==> config.mk <==
export PLATFORM = ihp-sg13g2
export DESIGN_NAME = servo_drive_scheduler_flat
export DESIGN_NICKNAME = d
export VERILOG_FILES = /design/src/rtl/servo_drive_scheduler_if.sv /design/src/rtl/servo_drive_scheduler.sv /design/src/flat_wrapper.sv
export SDC_FILE = /design/constraint.sdc
export NUM_CORES = 1
export LEC_CHECK = 0
export BUFFER_PORTS_ARGS = -buffer_cell sg13g2_buf_4
export CORE_AREA = 22 22 108 111
export DETAILED_ROUTE_END_ITERATION = 7
export DIE_AREA = 0 0 130 133
export PLACE_DENSITY = 0.85
export SETUP_SLACK_MARGIN = 0.5
export SLEW_MARGIN = 40
export SYNTH_ARGS = -nofsm -noshare
export SYNTH_HDL_FRONTEND = slang
export SYNTH_SLANG_ARGS = --single-unit
==> constraint.sdc <==
create_clock -name clk -period 3.9 [get_ports clk]
set_input_delay 0.195 -clock clk [delete_from_list [all_inputs] [get_ports clk]]
set_output_delay 0.195 -clock clk [all_outputs]
set_load 0.005 [all_outputs]
==> src/rtl/servo_drive_scheduler_if.sv <==
// Request/grant bundle between the two command sources (override, navigation)
// and the servo drive scheduler.
interface servo_drive_scheduler_if;
    logic       ovr_valid;
    logic [1:0] ovr_cmd;
    logic       nav_valid;
    logic [1:0] nav_cmd;
    logic       ovr_grant;
    logic       nav_grant;

    modport master (
        output ovr_valid,
        output ovr_cmd,
        output nav_valid,
        output nav_cmd,
        input  ovr_grant,
        input  nav_grant
    );

    modport slave (
        input  ovr_valid,
        input  ovr_cmd,
        input  nav_valid,
        input  nav_cmd,
        output ovr_grant,
        output nav_grant
    );
endinterface

==> src/rtl/servo_drive_scheduler.sv <==
// Frame-synchronous servo drive scheduler: PWM frame counter, two-source priority
// arbitration, direction-reversal brake hold and idle-timeout forced brake.
module servo_drive_scheduler #(
    parameter int unsigned PERIOD          = 2000000,
    parameter int unsigned HOLD_PERIODS    = 2,
    parameter int unsigned TIMEOUT_PERIODS = 25
) (
    input  logic                   clk,
    input  logic                   reset,
    servo_drive_scheduler_if.slave bus,
    output logic [29:0]            count_out,
    output logic                   period_tick,
    output logic                   direction,
    output logic                   motor_brake,
    output logic                   timeout
);
    localparam logic [29:0]        LAST_COUNT = 30'(PERIOD - 1);
    localparam int unsigned        HOLD_W     = $clog2(HOLD_PERIODS + 2);
    localparam int unsigned        IDLE_W     = $clog2(TIMEOUT_PERIODS + 2);
    localparam logic [HOLD_W-1:0]  HOLD_LOAD  = HOLD_W'(HOLD_PERIODS);
    localparam logic [IDLE_W-1:0]  IDLE_LIMIT = IDLE_W'(TIMEOUT_PERIODS);

    typedef enum logic [1:0] {
        ST_BRAKE   = 2'b00,
        ST_FWD     = 2'b01,
        ST_REV     = 2'b10,
        ST_TRANSIT = 2'b11
    } state_e;

    typedef enum logic [1:0] {
        CMD_BRAKE = 2'b00,
        CMD_FWD   = 2'b01,
        CMD_REV   = 2'b10
    } cmd_e;

    // The reserved encoding 11 is folded into brake so it can never drive the motor.
    function automatic cmd_e decode_cmd(input logic [1:0] raw);
        case (raw)
            2'b01:   decode_cmd = CMD_FWD;
            2'b10:   decode_cmd = CMD_REV;
            default: decode_cmd = CMD_BRAKE;
        endcase
    endfunction

    logic [29:0]       count_q, count_d;
    logic              tick_q, tick_d;
    state_e            state_q, state_d;
    logic              target_fwd_q, target_fwd_d;
    logic [HOLD_W-1:0] hold_q, hold_d;
    logic [IDLE_W-1:0] idle_q, idle_d;
    logic              timeout_q, timeout_d;
    logic              direction_q, direction_d;
    logic              brake_q, brake_d;

    logic              boundary_s;
    logic              ovr_gnt_s;
    logic              nav_gnt_s;
    cmd_e              sel_cmd_s;

    assign boundary_s = tick_q;

    // Frame counter next state; the tick is registered alongside the count.
    always_comb begin
        count_d = count_q + 30'd1;
        if (tick_q) begin
            count_d = 30'd0;
        end else begin
            count_d = count_q + 30'd1;
        end
        tick_d = (count_d == LAST_COUNT);
    end

    // Grants are decided in the boundary cycle itself so a request held until
    // grant is seen by the requester before the closing edge.
    always_comb begin
        ovr_gnt_s = 1'b0;
        nav_gnt_s = 1'b0;
        sel_cmd_s = CMD_BRAKE;
        if (boundary_s && (state_q != ST_TRANSIT)) begin
            if (bus.ovr_valid) begin
                ovr_gnt_s = 1'b1;
                sel_cmd_s = decode_cmd(bus.ovr_cmd);
            end else if (bus.nav_valid) begin
                nav_gnt_s = 1'b1;
                sel_cmd_s = decode_cmd(bus.nav_cmd);
            end else begin
                ovr_gnt_s = 1'b0;
                nav_gnt_s = 1'b0;
                sel_cmd_s = CMD_BRAKE;
            end
        end else begin
            ovr_gnt_s = 1'b0;
            nav_gnt_s = 1'b0;
            sel_cmd_s = CMD_BRAKE;
        end
    end

    // Drive FSM next state, hold/idle counters and timeout flag.
    always_comb begin
        state_d      = state_q;
        target_fwd_d = target_fwd_q;
        hold_d       = hold_q;
        idle_d       = idle_q;
        timeout_d    = timeout_q;
        if (!boundary_s) begin
            state_d = state_q;
        end else if (state_q == ST_TRANSIT) begin
            if (hold_q <= HOLD_W'(1)) begin
                state_d = target_fwd_q ? ST_FWD : ST_REV;
                hold_d  = '0;
            end else begin
                hold_d = hold_q - HOLD_W'(1);
            end
        end else if (ovr_gnt_s || nav_gnt_s) begin
            idle_d    = '0;
            timeout_d = 1'b0;
            case (sel_cmd_s)
                CMD_FWD: begin
                    if ((state_q == ST_REV) && (HOLD_PERIODS != 0)) begin
                        state_d      = ST_TRANSIT;
                        target_fwd_d = 1'b1;
                        hold_d       = HOLD_LOAD;
                    end else begin
                        state_d = ST_FWD;
                    end
                end
                CMD_REV: begin
                    if ((state_q == ST_FWD) && (HOLD_PERIODS != 0)) begin
                        state_d      = ST_TRANSIT;
                        target_fwd_d = 1'b0;
                        hold_d       = HOLD_LOAD;
                    end else begin
                        state_d = ST_REV;
                    end
                end
                default: state_d = ST_BRAKE;
            endcase
        end else begin
            // Idle boundary: saturate at the limit so timeout stays latched.
            if (idle_q != IDLE_LIMIT) begin
                idle_d = idle_q + IDLE_W'(1);
            end else begin
                idle_d = idle_q;
            end
            if (idle_d == IDLE_LIMIT) begin
                state_d   = ST_BRAKE;
                timeout_d = 1'b1;
            end else begin
                state_d = state_q;
            end
        end
    end

    // Registered drive outputs follow the next state; direction is held while braking.
    always_comb begin
        brake_d = (state_d == ST_BRAKE) || (state_d == ST_TRANSIT);
        case (state_d)
            ST_FWD:  direction_d = 1'b1;
            ST_REV:  direction_d = 1'b0;
            default: direction_d = direction_q;
        endcase
    end

    // State and output registers with synchronous reset.
    always_ff @(posedge clk) begin
        if (reset) begin
            count_q      <= 30'd0;
            tick_q       <= (LAST_COUNT == 30'd0);
            state_q      <= ST_BRAKE;
            target_fwd_q <= 1'b0;
            hold_q       <= '0;
            idle_q       <= '0;
            timeout_q    <= 1'b0;
            direction_q  <= 1'b0;
            brake_q      <= 1'b1;
        end else begin
            count_q      <= count_d;
            tick_q       <= tick_d;
            state_q      <= state_d;
            target_fwd_q <= target_fwd_d;
            hold_q       <= hold_d;
            idle_q       <= idle_d;
            timeout_q    <= timeout_d;
            direction_q  <= direction_d;
            brake_q      <= brake_d;
        end
    end

    assign bus.ovr_grant = ovr_gnt_s;
    assign bus.nav_grant = nav_gnt_s;
    assign count_out     = count_q;
    assign period_tick   = tick_q;
    assign direction     = direction_q;
    assign motor_brake   = brake_q;
    assign timeout       = timeout_q;
endmodule

==> src/flat_wrapper.sv <==
// flat-port wrapper written by rule: the top's interface ports become plain ports
module servo_drive_scheduler_flat 
#(
    parameter int unsigned PERIOD          = 2000000,
    parameter int unsigned HOLD_PERIODS    = 2,
    parameter int unsigned TIMEOUT_PERIODS = 25
)
  (clk, reset, count_out, period_tick, direction, motor_brake, timeout, bus_ovr_valid, bus_ovr_cmd, bus_nav_valid, bus_nav_cmd, bus_ovr_grant, bus_nav_grant);
  servo_drive_scheduler_if bus_i ();
  input  logic clk;
  input  logic reset;
  output logic [29:0] count_out;
  output logic period_tick;
  output logic direction;
  output logic motor_brake;
  output logic timeout;
  input wire logic [$bits(bus_i.ovr_valid)-1:0] bus_ovr_valid;
  input wire logic [$bits(bus_i.ovr_cmd)-1:0] bus_ovr_cmd;
  input wire logic [$bits(bus_i.nav_valid)-1:0] bus_nav_valid;
  input wire logic [$bits(bus_i.nav_cmd)-1:0] bus_nav_cmd;
  output wire logic [$bits(bus_i.ovr_grant)-1:0] bus_ovr_grant;
  output wire logic [$bits(bus_i.nav_grant)-1:0] bus_nav_grant;
  assign bus_i.ovr_valid = bus_ovr_valid;
  assign bus_i.ovr_cmd = bus_ovr_cmd;
  assign bus_i.nav_valid = bus_nav_valid;
  assign bus_i.nav_cmd = bus_nav_cmd;
  assign bus_ovr_grant = bus_i.ovr_grant;
  assign bus_nav_grant = bus_i.nav_grant;
  servo_drive_scheduler #(.PERIOD(PERIOD), .HOLD_PERIODS(HOLD_PERIODS), .TIMEOUT_PERIODS(TIMEOUT_PERIODS)) u_core (.clk(clk), .reset(reset), .bus(bus_i), .count_out(count_out), .period_tick(period_tick), .direction(direction), .motor_brake(motor_brake), .timeout(timeout));
endmodule
==> key figures, run 1 <==
Synthesis
  – Register bit count reported by yosys: 44
  – Most frequent cells after synthesis: 44 x dfrbpq_1, 39 x nor2_1, 20 x nand2_1
  – Mux contribution to synthesized area: 0.4207%
  – Sequential-to-total area share from yosys stat: 49.98%
  – Yosys warnings: 1
  – Top-count cell post-synth: dfrbpq_1
  – Netlist Area Pre-Place: 4313 sq um
  – Most used DFF post-synth: dfrbpq_1
  – Cell taking the most area after synthesis: dfrbpq_1
  – Simple-Gate Fraction of Synth Area: 27.77%
  – Avg Inst Size Synth: 16.21 sq um
  – Main combinational cell family by area after synthesis: simple AND/OR/NAND/NOR gates
  – Synth area leaders: dfrbpq_1 50%, nor2_1 6.6%, xnor2_1 4.7%, xor2_1 4.7%, nand4_1 3.8%
  – Synth top area share: 49.98%
  – Netlist cell types: 29
  – Mapped Cells: 266
  – Compound-cell area share of the yosys netlist: 8.788%
  – XOR/XNOR share of the synthesized area: 9.424%

Timing
  – Final setup TNS: 0 ns
  – Final period util: 45.62%
  – Fin. Hold Viols: 0
  – Fmax: 0.5621 GHz
  – Slew @ Worst Pin: 0.5277 ns
  – Setup repair after global routing missed its margin: false
  – Max-fanout violation count: 0
  – Tmin final: 1.779 ns
  – # setup viols final: 0
  – Slew margin rel.: 78.96%
  – Clock Skew: 0.004367 ns
  – Max Slew Vio Count: 0

Placement
  – GP Congestion: 0.5365
  – Placed Instance Area: 5235 sq um
  – DP Wirelength: 5941 um
  – # port buffers: 43

Clock network
  – Worst-skew pair later-pin latency: 0.23 ns
  – Htree depth: 3
  – # hold bufs at CTS: 0
  – Clock slew at reported path FFs: 0.04 ns
  – Clock sinks: 44
  – CTS buffer count: 9
  – Cts repair resizes: 0
  – CTS tree: done
  – Root buffer cell: buf_4
  – # Post-CTS Setup Buffers: 0
  – CTS Buffer Depth: 2

Worst setup path
  – Critical Path Fanout Max: 8
  – CP startpoint kind: flop
  – RR Endpoint: u_core.count_out[22]$_SDFF_PP0_
  – Worst Path Arrival: 1.89 ns
  – Crit end category: flop
  – Worst Reg-to-Reg Cells: 6
  – FF-to-FF setup slack: 2.12 ns
  – Kind of critical path: flop to flop
  – Worst EP required: 4.01 ns
  – Reg2reg start: u_core.count_out[0]$_SDFF_PP0_

Floorplan
  – Tapcells: 0
  – Initial Util: 57.74%
  – Die area: 17290 sq um
  – Io pins: 44
  – Num rows: 23
  – Core footprint: 7470 sq um
  – Die Width: 130 um
  – Die height: 133 um

Detailed routing
  – Wire length per cell: 20.32 um
  – DR vias: 2010
  – TritonRoute pass-1 iters: 4
  – Via density: 5.522
  – DRT antenna net count: 0
  – DRC: 0
  – Drt initial violations: 112
  – Final WL: 7396 um

Global routing
  – Global-route wire length before repair: 12110 um
  – GRT Resource Usage Total: 6.166%
  – Overflow after GRT: 0
  – Vias in the first global route: 2001
  – Largest net degree at the start of global routing: 9
  – Initial antenna violation count: 0

Hold path
  – WHS Endpoint: u_core.idle_q[4]$_SDFFE_PP0P_
  – Hold Path Stages: 2
  – Hold Crit Start: reset
  – Min-delay worst type: input port to flop

Pwr
  – Peak VDD IR: 2667 uV
  – Cell leakage power: 158.5 nW
  – P per Cell Area: 152.5 nW/um^2

Status
  – Status: finished, final reports clean

Layout
  – Final Cell Area: 5387 sq um
  – Fin nets: 370
  – Ant. Diodes: 0
  – Fill cells: 351
  – Syn-to-layout area delta: 24.91%
  – Layout cell share with drive strength beyond 1: 15.11%

Job
  – Max-Cap Viols: 0
[layer usage]
layer / track usage, % / wire, um / up-vias
Metal1: - / - / 1098
Metal2: 15.87 / 3941 / 868
Metal3: 9.644 / 3299 / 44
Metal4: 0 / 155 / 0
Metal5: 0 / 0 / -
[area by class of cell]
type                       count  area [sq um]  share of cell area [%]
tie                           44         319.3                   5.928
multi-input combinational    198          2001                   37.15
clock inverter                 4         21.77                  0.4042
timing repair buffer          51         682.2                   12.66
inverter                      14         76.20                   1.415
clock buffer                   9         130.6                   2.425
sequential                    44          2156                   40.01
[critical path, cell delays in order, from the launching register on]
cell and delay (ns):
dfrbpq_1 0.27, nand4_1 0.23, or4_1 0.33, nor4_1 0.44, nand3_1 0.20, xor2_1 0.13, nor2_1 0.05
[layout by cell type, fill, tap and decap left out, types with 5 or more instances in the layout]
cell type and n:
dfrbpq_1 44, nor2b_1 5, and2_1 8, nand3_1 11
nand4_1 15, nand2_1 20, buf_4 52, nor4_1 6
a21oi_1 11, a22oi_1 6, buf_1 8, xor2_1 14
nand2b_1 5, xnor2_1 14, o21ai_1 16, nor2_1 39
tiehi 44, inv_1 18
[cell families (layout without fill, tap and decap cells)]
group | count (synthesis) | after routing
other | 1 | 44
and+or+nand+nor | 131 | 131
xor gates and xnor gates | 28 | 28
muxes | 1 | 1
buffers and inverters | 23 | 78
DFF | 44 | 44
AOI/OAI and AO/OA | 38 | 38
[where the power goes]
part           internal [mW]  switching (mW)
clock network         0.0878          0.0970
logic                0.00925          0.0144
registers              0.610         0.00286
[registers in the layout, summed over array words and instances, names as in the netlist]
name	flops
u_core.state_q	2
u_core.count_out	30
u_core.direction	1
u_core.period_tick	1
u_core.idle_q	5
u_core.target_fwd_q	1
u_core.motor_brake	1
u_core.timeout	1
u_core.hold_q	2
[worst max path at each step]
stage | start | endpoint | cells past startpoint
floorplan | u_core.count_out[0]$_SDFF_PP0_ | u_core.count_out[28]$_SDFF_PP0_ | 7
global placement | u_core.count_out[0]$_SDFF_PP0_ | u_core.count_out[28]$_SDFF_PP0_ | 6
detailed placement | u_core.count_out[0]$_SDFF_PP0_ | u_core.count_out[22]$_SDFF_PP0_ | 6
CTS | u_core.count_out[0]$_SDFF_PP0_ | u_core.count_out[22]$_SDFF_PP0_ | 6
global route | u_core.count_out[0]$_SDFF_PP0_ | u_core.count_out[22]$_SDFF_PP0_ | 6
finish | u_core.count_out[0]$_SDFF_PP0_ | u_core.count_out[22]$_SDFF_PP0_ | 6
[through the flow]
step | utilization [%] | worst slack, ns | hold WS, ns | total power, mW | instances
after global placement | 70.08 | 2.243 | 0.2875 | 0.6433 | 351
after floorplan | - | 2.412 | 0.2798 | 0.6327 | 309
after CTS | 72.12 | 2.149 | 0.1042 | 0.8268 | 364
after detailed placement | 70.08 | 2.199 | 0.3018 | 0.6438 | 351
final | 72.12 | 2.121 | 0.1134 | 0.8214 | 364
after global routing | 72.12 | 1.984 | 0.1022 | 0.8446 | 364
No activity file was read; power rests on OpenSTA's default activity.
==> inputs of run 2 (changes only) <==
CORE_AREA = 22 22 111 114   (was 22 22 108 111)
DIE_AREA = 0 0 133 136   (was 0 0 130 133)
PLACE_DENSITY = 0.8   (was 0.85)
clock period = 1.8 ns   (was 3.9 ns; I/O delays follow)
==> key figures, run 2 (synthesis results as in run 1) <==
Global routing
  – GRT Resource Usage Total: 6.398% (was 6.166%)
  – Metal4 GRT Util: 0% (unchanged)
  – Largest net degree at the start of global routing: 9 (unchanged)
  – GR Util Metal3: 8.815% (was 9.644%)
  – Overflow after GRT: 0 (unchanged)
  – Metal2 Use GR: 18.11% (was 15.87%)
  – Vias in the first global route: 2095 (was 2001)
  – Initial antenna violation count: 0 (unchanged)
  – Busiest grt layer: Metal2 (unchanged)
  – Global-route wire length before repair: 13100 um (was 12110 um)

Clock network
  – CTS Buffer Depth: 2 (unchanged)
  – CTS tree: done (unchanged)
  – Clock sinks: 44 (unchanged)
  – Root buffer cell: buf_4 (unchanged)
  – Worst-skew pair later-pin latency: 0.23 ns (about the same)
  – Htree depth: 3 (unchanged)
  – Clock slew at reported path FFs: 0.05 ns (was 0.04 ns)
  – CTS buffer count: 9 (unchanged)

Worst setup path
  – Worst Reg-to-Reg Cells: 8 (was 6)
  – Most frequent cell on the critical path: nand4_1
  – Critical path's largest stage delay: 0.24 ns (was 0.44 ns)
  – CP startpoint kind: flop (unchanged)
  – Worst EP required: 1.91 ns (was 4.01 ns)
  – Reg2reg start: u_core.count_out[3]$_SDFF_PP0_ (was u_core.count_out[0]$_SDFF_PP0_)
  – Critical Path Fanout Max: 4 (was 8)
  – CP max-delay cell: or4_1 (was nor4_1)
  – Kind of critical path: flop to flop (unchanged)
  – RR Endpoint: u_core.count_out[29]$_SDFF_PP0_ (was u_core.count_out[22]$_SDFF_PP0_)
  – Buf/Inv on CP: 2 (was 0)
  – Critical path's top delay family: simple AND/OR/NAND/NOR gates (unchanged)
  – FF-to-FF setup slack: 0.37 ns (was 2.12 ns)
  – Worst-path cell chain: nand4_1 -> or4_1 -> nor4_2 -> buf_1 -> buf_2 -> nand4_1 -> xor2_1 -> nor2_1 (was nand4_1 -> or4_1 -> nor4_1 -> nand3_1 -> xor2_1 -> nor2_1)
  – Worst Path Arrival: 1.54 ns (was 1.89 ns)
  – Crit end category: flop (unchanged)

Placement
  – # port buffers: 43 (unchanged)
  – Pre-CTS setup slack: 0.2580 ns (was 2.199 ns)
  – GP Congestion: 0.5219 (was 0.5365)
  – Placed Instance Area: 5264 sq um (was 5235 sq um)
  – DP Wirelength: 5846 um (was 5941 um)

Timing
  – Slew @ Worst Pin: 0.2182 ns (was 0.5277 ns)
  – Max-fanout violation count: 0 (unchanged)
  – Worst setup margin: 0.3712 ns (was 2.121 ns)
  – Slew margin rel.: 91.30% (was 78.96%)
  – Fin. Hold Viols: 0 (unchanged)
  – Final period util: 79.38% (was 45.62%)
  – Tmin final: 1.429 ns (was 1.779 ns)
  – # setup viols final: 0 (unchanged)
  – Fmax: 0.6999 GHz (was 0.5621 GHz)
  – Final setup TNS: 0 ns (unchanged)
  – Setup repair after global routing missed its margin: true (was false)
  – Max Slew Vio Count: 0 (unchanged)
  – Clock Skew: 0.007592 ns (was 0.004367 ns)

Floorplan
  – Tapcells: 0 (unchanged)
  – Initial Util: 53.54% (was 57.74%)
  – Num rows: 24 (was 23)
  – Die Width: 133 um (was 130 um)
  – Die area: 18090 sq um (was 17290 sq um)
  – Io pins: 44 (unchanged)
  – Core footprint: 8056 sq um (was 7470 sq um)
  – Die height: 136 um (was 133 um)

Layout
  – Ant. Diodes: 0 (unchanged)
  – Final Cell Area: 5750 sq um (was 5387 sq um)
  – Most frequent cells in the layout: 53 x buf_4, 44 x tiehi, 37 x nor2_1 (was 52 x buf_4, 44 x dfrbpq_1, 44 x tiehi)
  – Largest register FFs: 30 (unchanged)
  – Most common cell after layout, fill and taps aside: buf_4 (unchanged)
  – Syn-to-layout area delta: 33.32% (was 24.91%)
  – Fin nets: 404 (was 370)
  – Fin util: 71.37% (was 72.12%)
  – Layout cell share with drive strength beyond 1: 19.95% (was 15.11%)

Detailed routing
  – Drt initial violations: 162 (was 112)
  – TritonRoute pass-1 iters: 4 (unchanged)
  – DR vias: 2179 (was 2010)
  – DRT antenna net count: 0 (unchanged)
  – DRC: 0 (unchanged)
  – Via density: 5.434 (was 5.522)
  – Final WL: 8192 um (was 7396 um)
  – Wire length per cell: 20.43 um (was 20.32 um)

Hold path
  – Min-delay worst type: input port to flop (unchanged)
  – WHS Endpoint: u_core.idle_q[3]$_SDFFE_PP0P_ (was u_core.idle_q[4]$_SDFFE_PP0P_)
  – Hold Crit Start: reset (unchanged)
  – Hold Path Stages: 2 (unchanged)

Status
  – Status: finished, final reports clean (unchanged)

Pwr
  – P per Cell Area: 317.1 nW/um^2 (was 152.5 nW/um^2)
  – Cell leakage power: 182.2 nW (was 158.5 nW)
  – Peak VDD IR: 3138 uV (was 2667 uV)

Job
  – Max-Cap Viols: 0 (unchanged)
[run 2: changes by cell type in the layout (fill, tap and decap cells not counted), sizes merged]
cell / delta
dlygate4sd3: +2
buf: +35
[run 2: cell type report]
type	count	area, sq um
sequential	44	2174
timing repair buffer	85	967.1
inverter	14	76.20
multi-input combinational	198	2039
clock buffer	12	152.4
fill	354	2306
clock inverter	4	21.77
tie	44	319.3
[run 2: power breakdown]
group	switching, mW	total (mW)	internal [mW]
sequential	0.00168	1.32	1.32
clock	0.230	0.439	0.209
combinational	0.0360	0.0597	0.0236
[run 2: worst register-to-register path: cells and delay by family (launching register included)]
family                 cells  stage delay, ns
buffers and inverters      2            0.20
XOR/XNOR                   1            0.13
flip-flops                 1            0.19
AND/OR/NAND/NOR            5            0.78
[run 2: what timing repair did]
item / CTS / global route
pin swaps: 8 / 6
hold buffers: 0 / 2
setup endpoints to repair: 15 / 18
endpoints found under the hold margin: 0 / 2
setup buffers: 24 / 5
gates resized for setup: 11 / 9
[run 2: metrics by stage]
| stage | power [mW] | hold slack (ns) | instances |
|---|---|---|---|
| detailed placement | 1.396 | 0.2466 | 354 |
| CTS | 1.831 | 0.003807 | 394 |
| global route | 1.877 | 0.0009151 | 401 |
| finish | 1.823 | 0.005733 | 401 |
| floorplan | 1.373 | 0.2383 | 309 |
| global placement | 1.395 | 0.2488 | 354 |
[run 2: worst max path at each step]
stage	cells after the start	from	slack [ns]	end
floorplan	7	u_core.count_out[2]$_SDFF_PP0_	0.35	u_core.count_out[28]$_SDFF_PP0_
global placement	7	u_core.count_out[2]$_SDFF_PP0_	0.35	u_core.period_tick$_SDFF_PP0_
detailed placement	7	u_core.count_out[0]$_SDFF_PP0_	0.26	u_core.period_tick$_SDFF_PP0_
CTS	7	u_core.count_out[3]$_SDFF_PP0_	0.48	u_core.period_tick$_SDFF_PP0_
global route	7	u_core.count_out[3]$_SDFF_PP0_	0.33	u_core.period_tick$_SDFF_PP0_
finish	8	u_core.count_out[3]$_SDFF_PP0_	0.37	u_core.count_out[29]$_SDFF_PP0_
[run 2: per-layer routing]
metal | vias up | wire (um)
Metal5 | - | 0
Metal4 | 0 | 159
Metal3 | 56 | 3284
Metal2 | 952 | 4748
Metal1 | 1171 | -
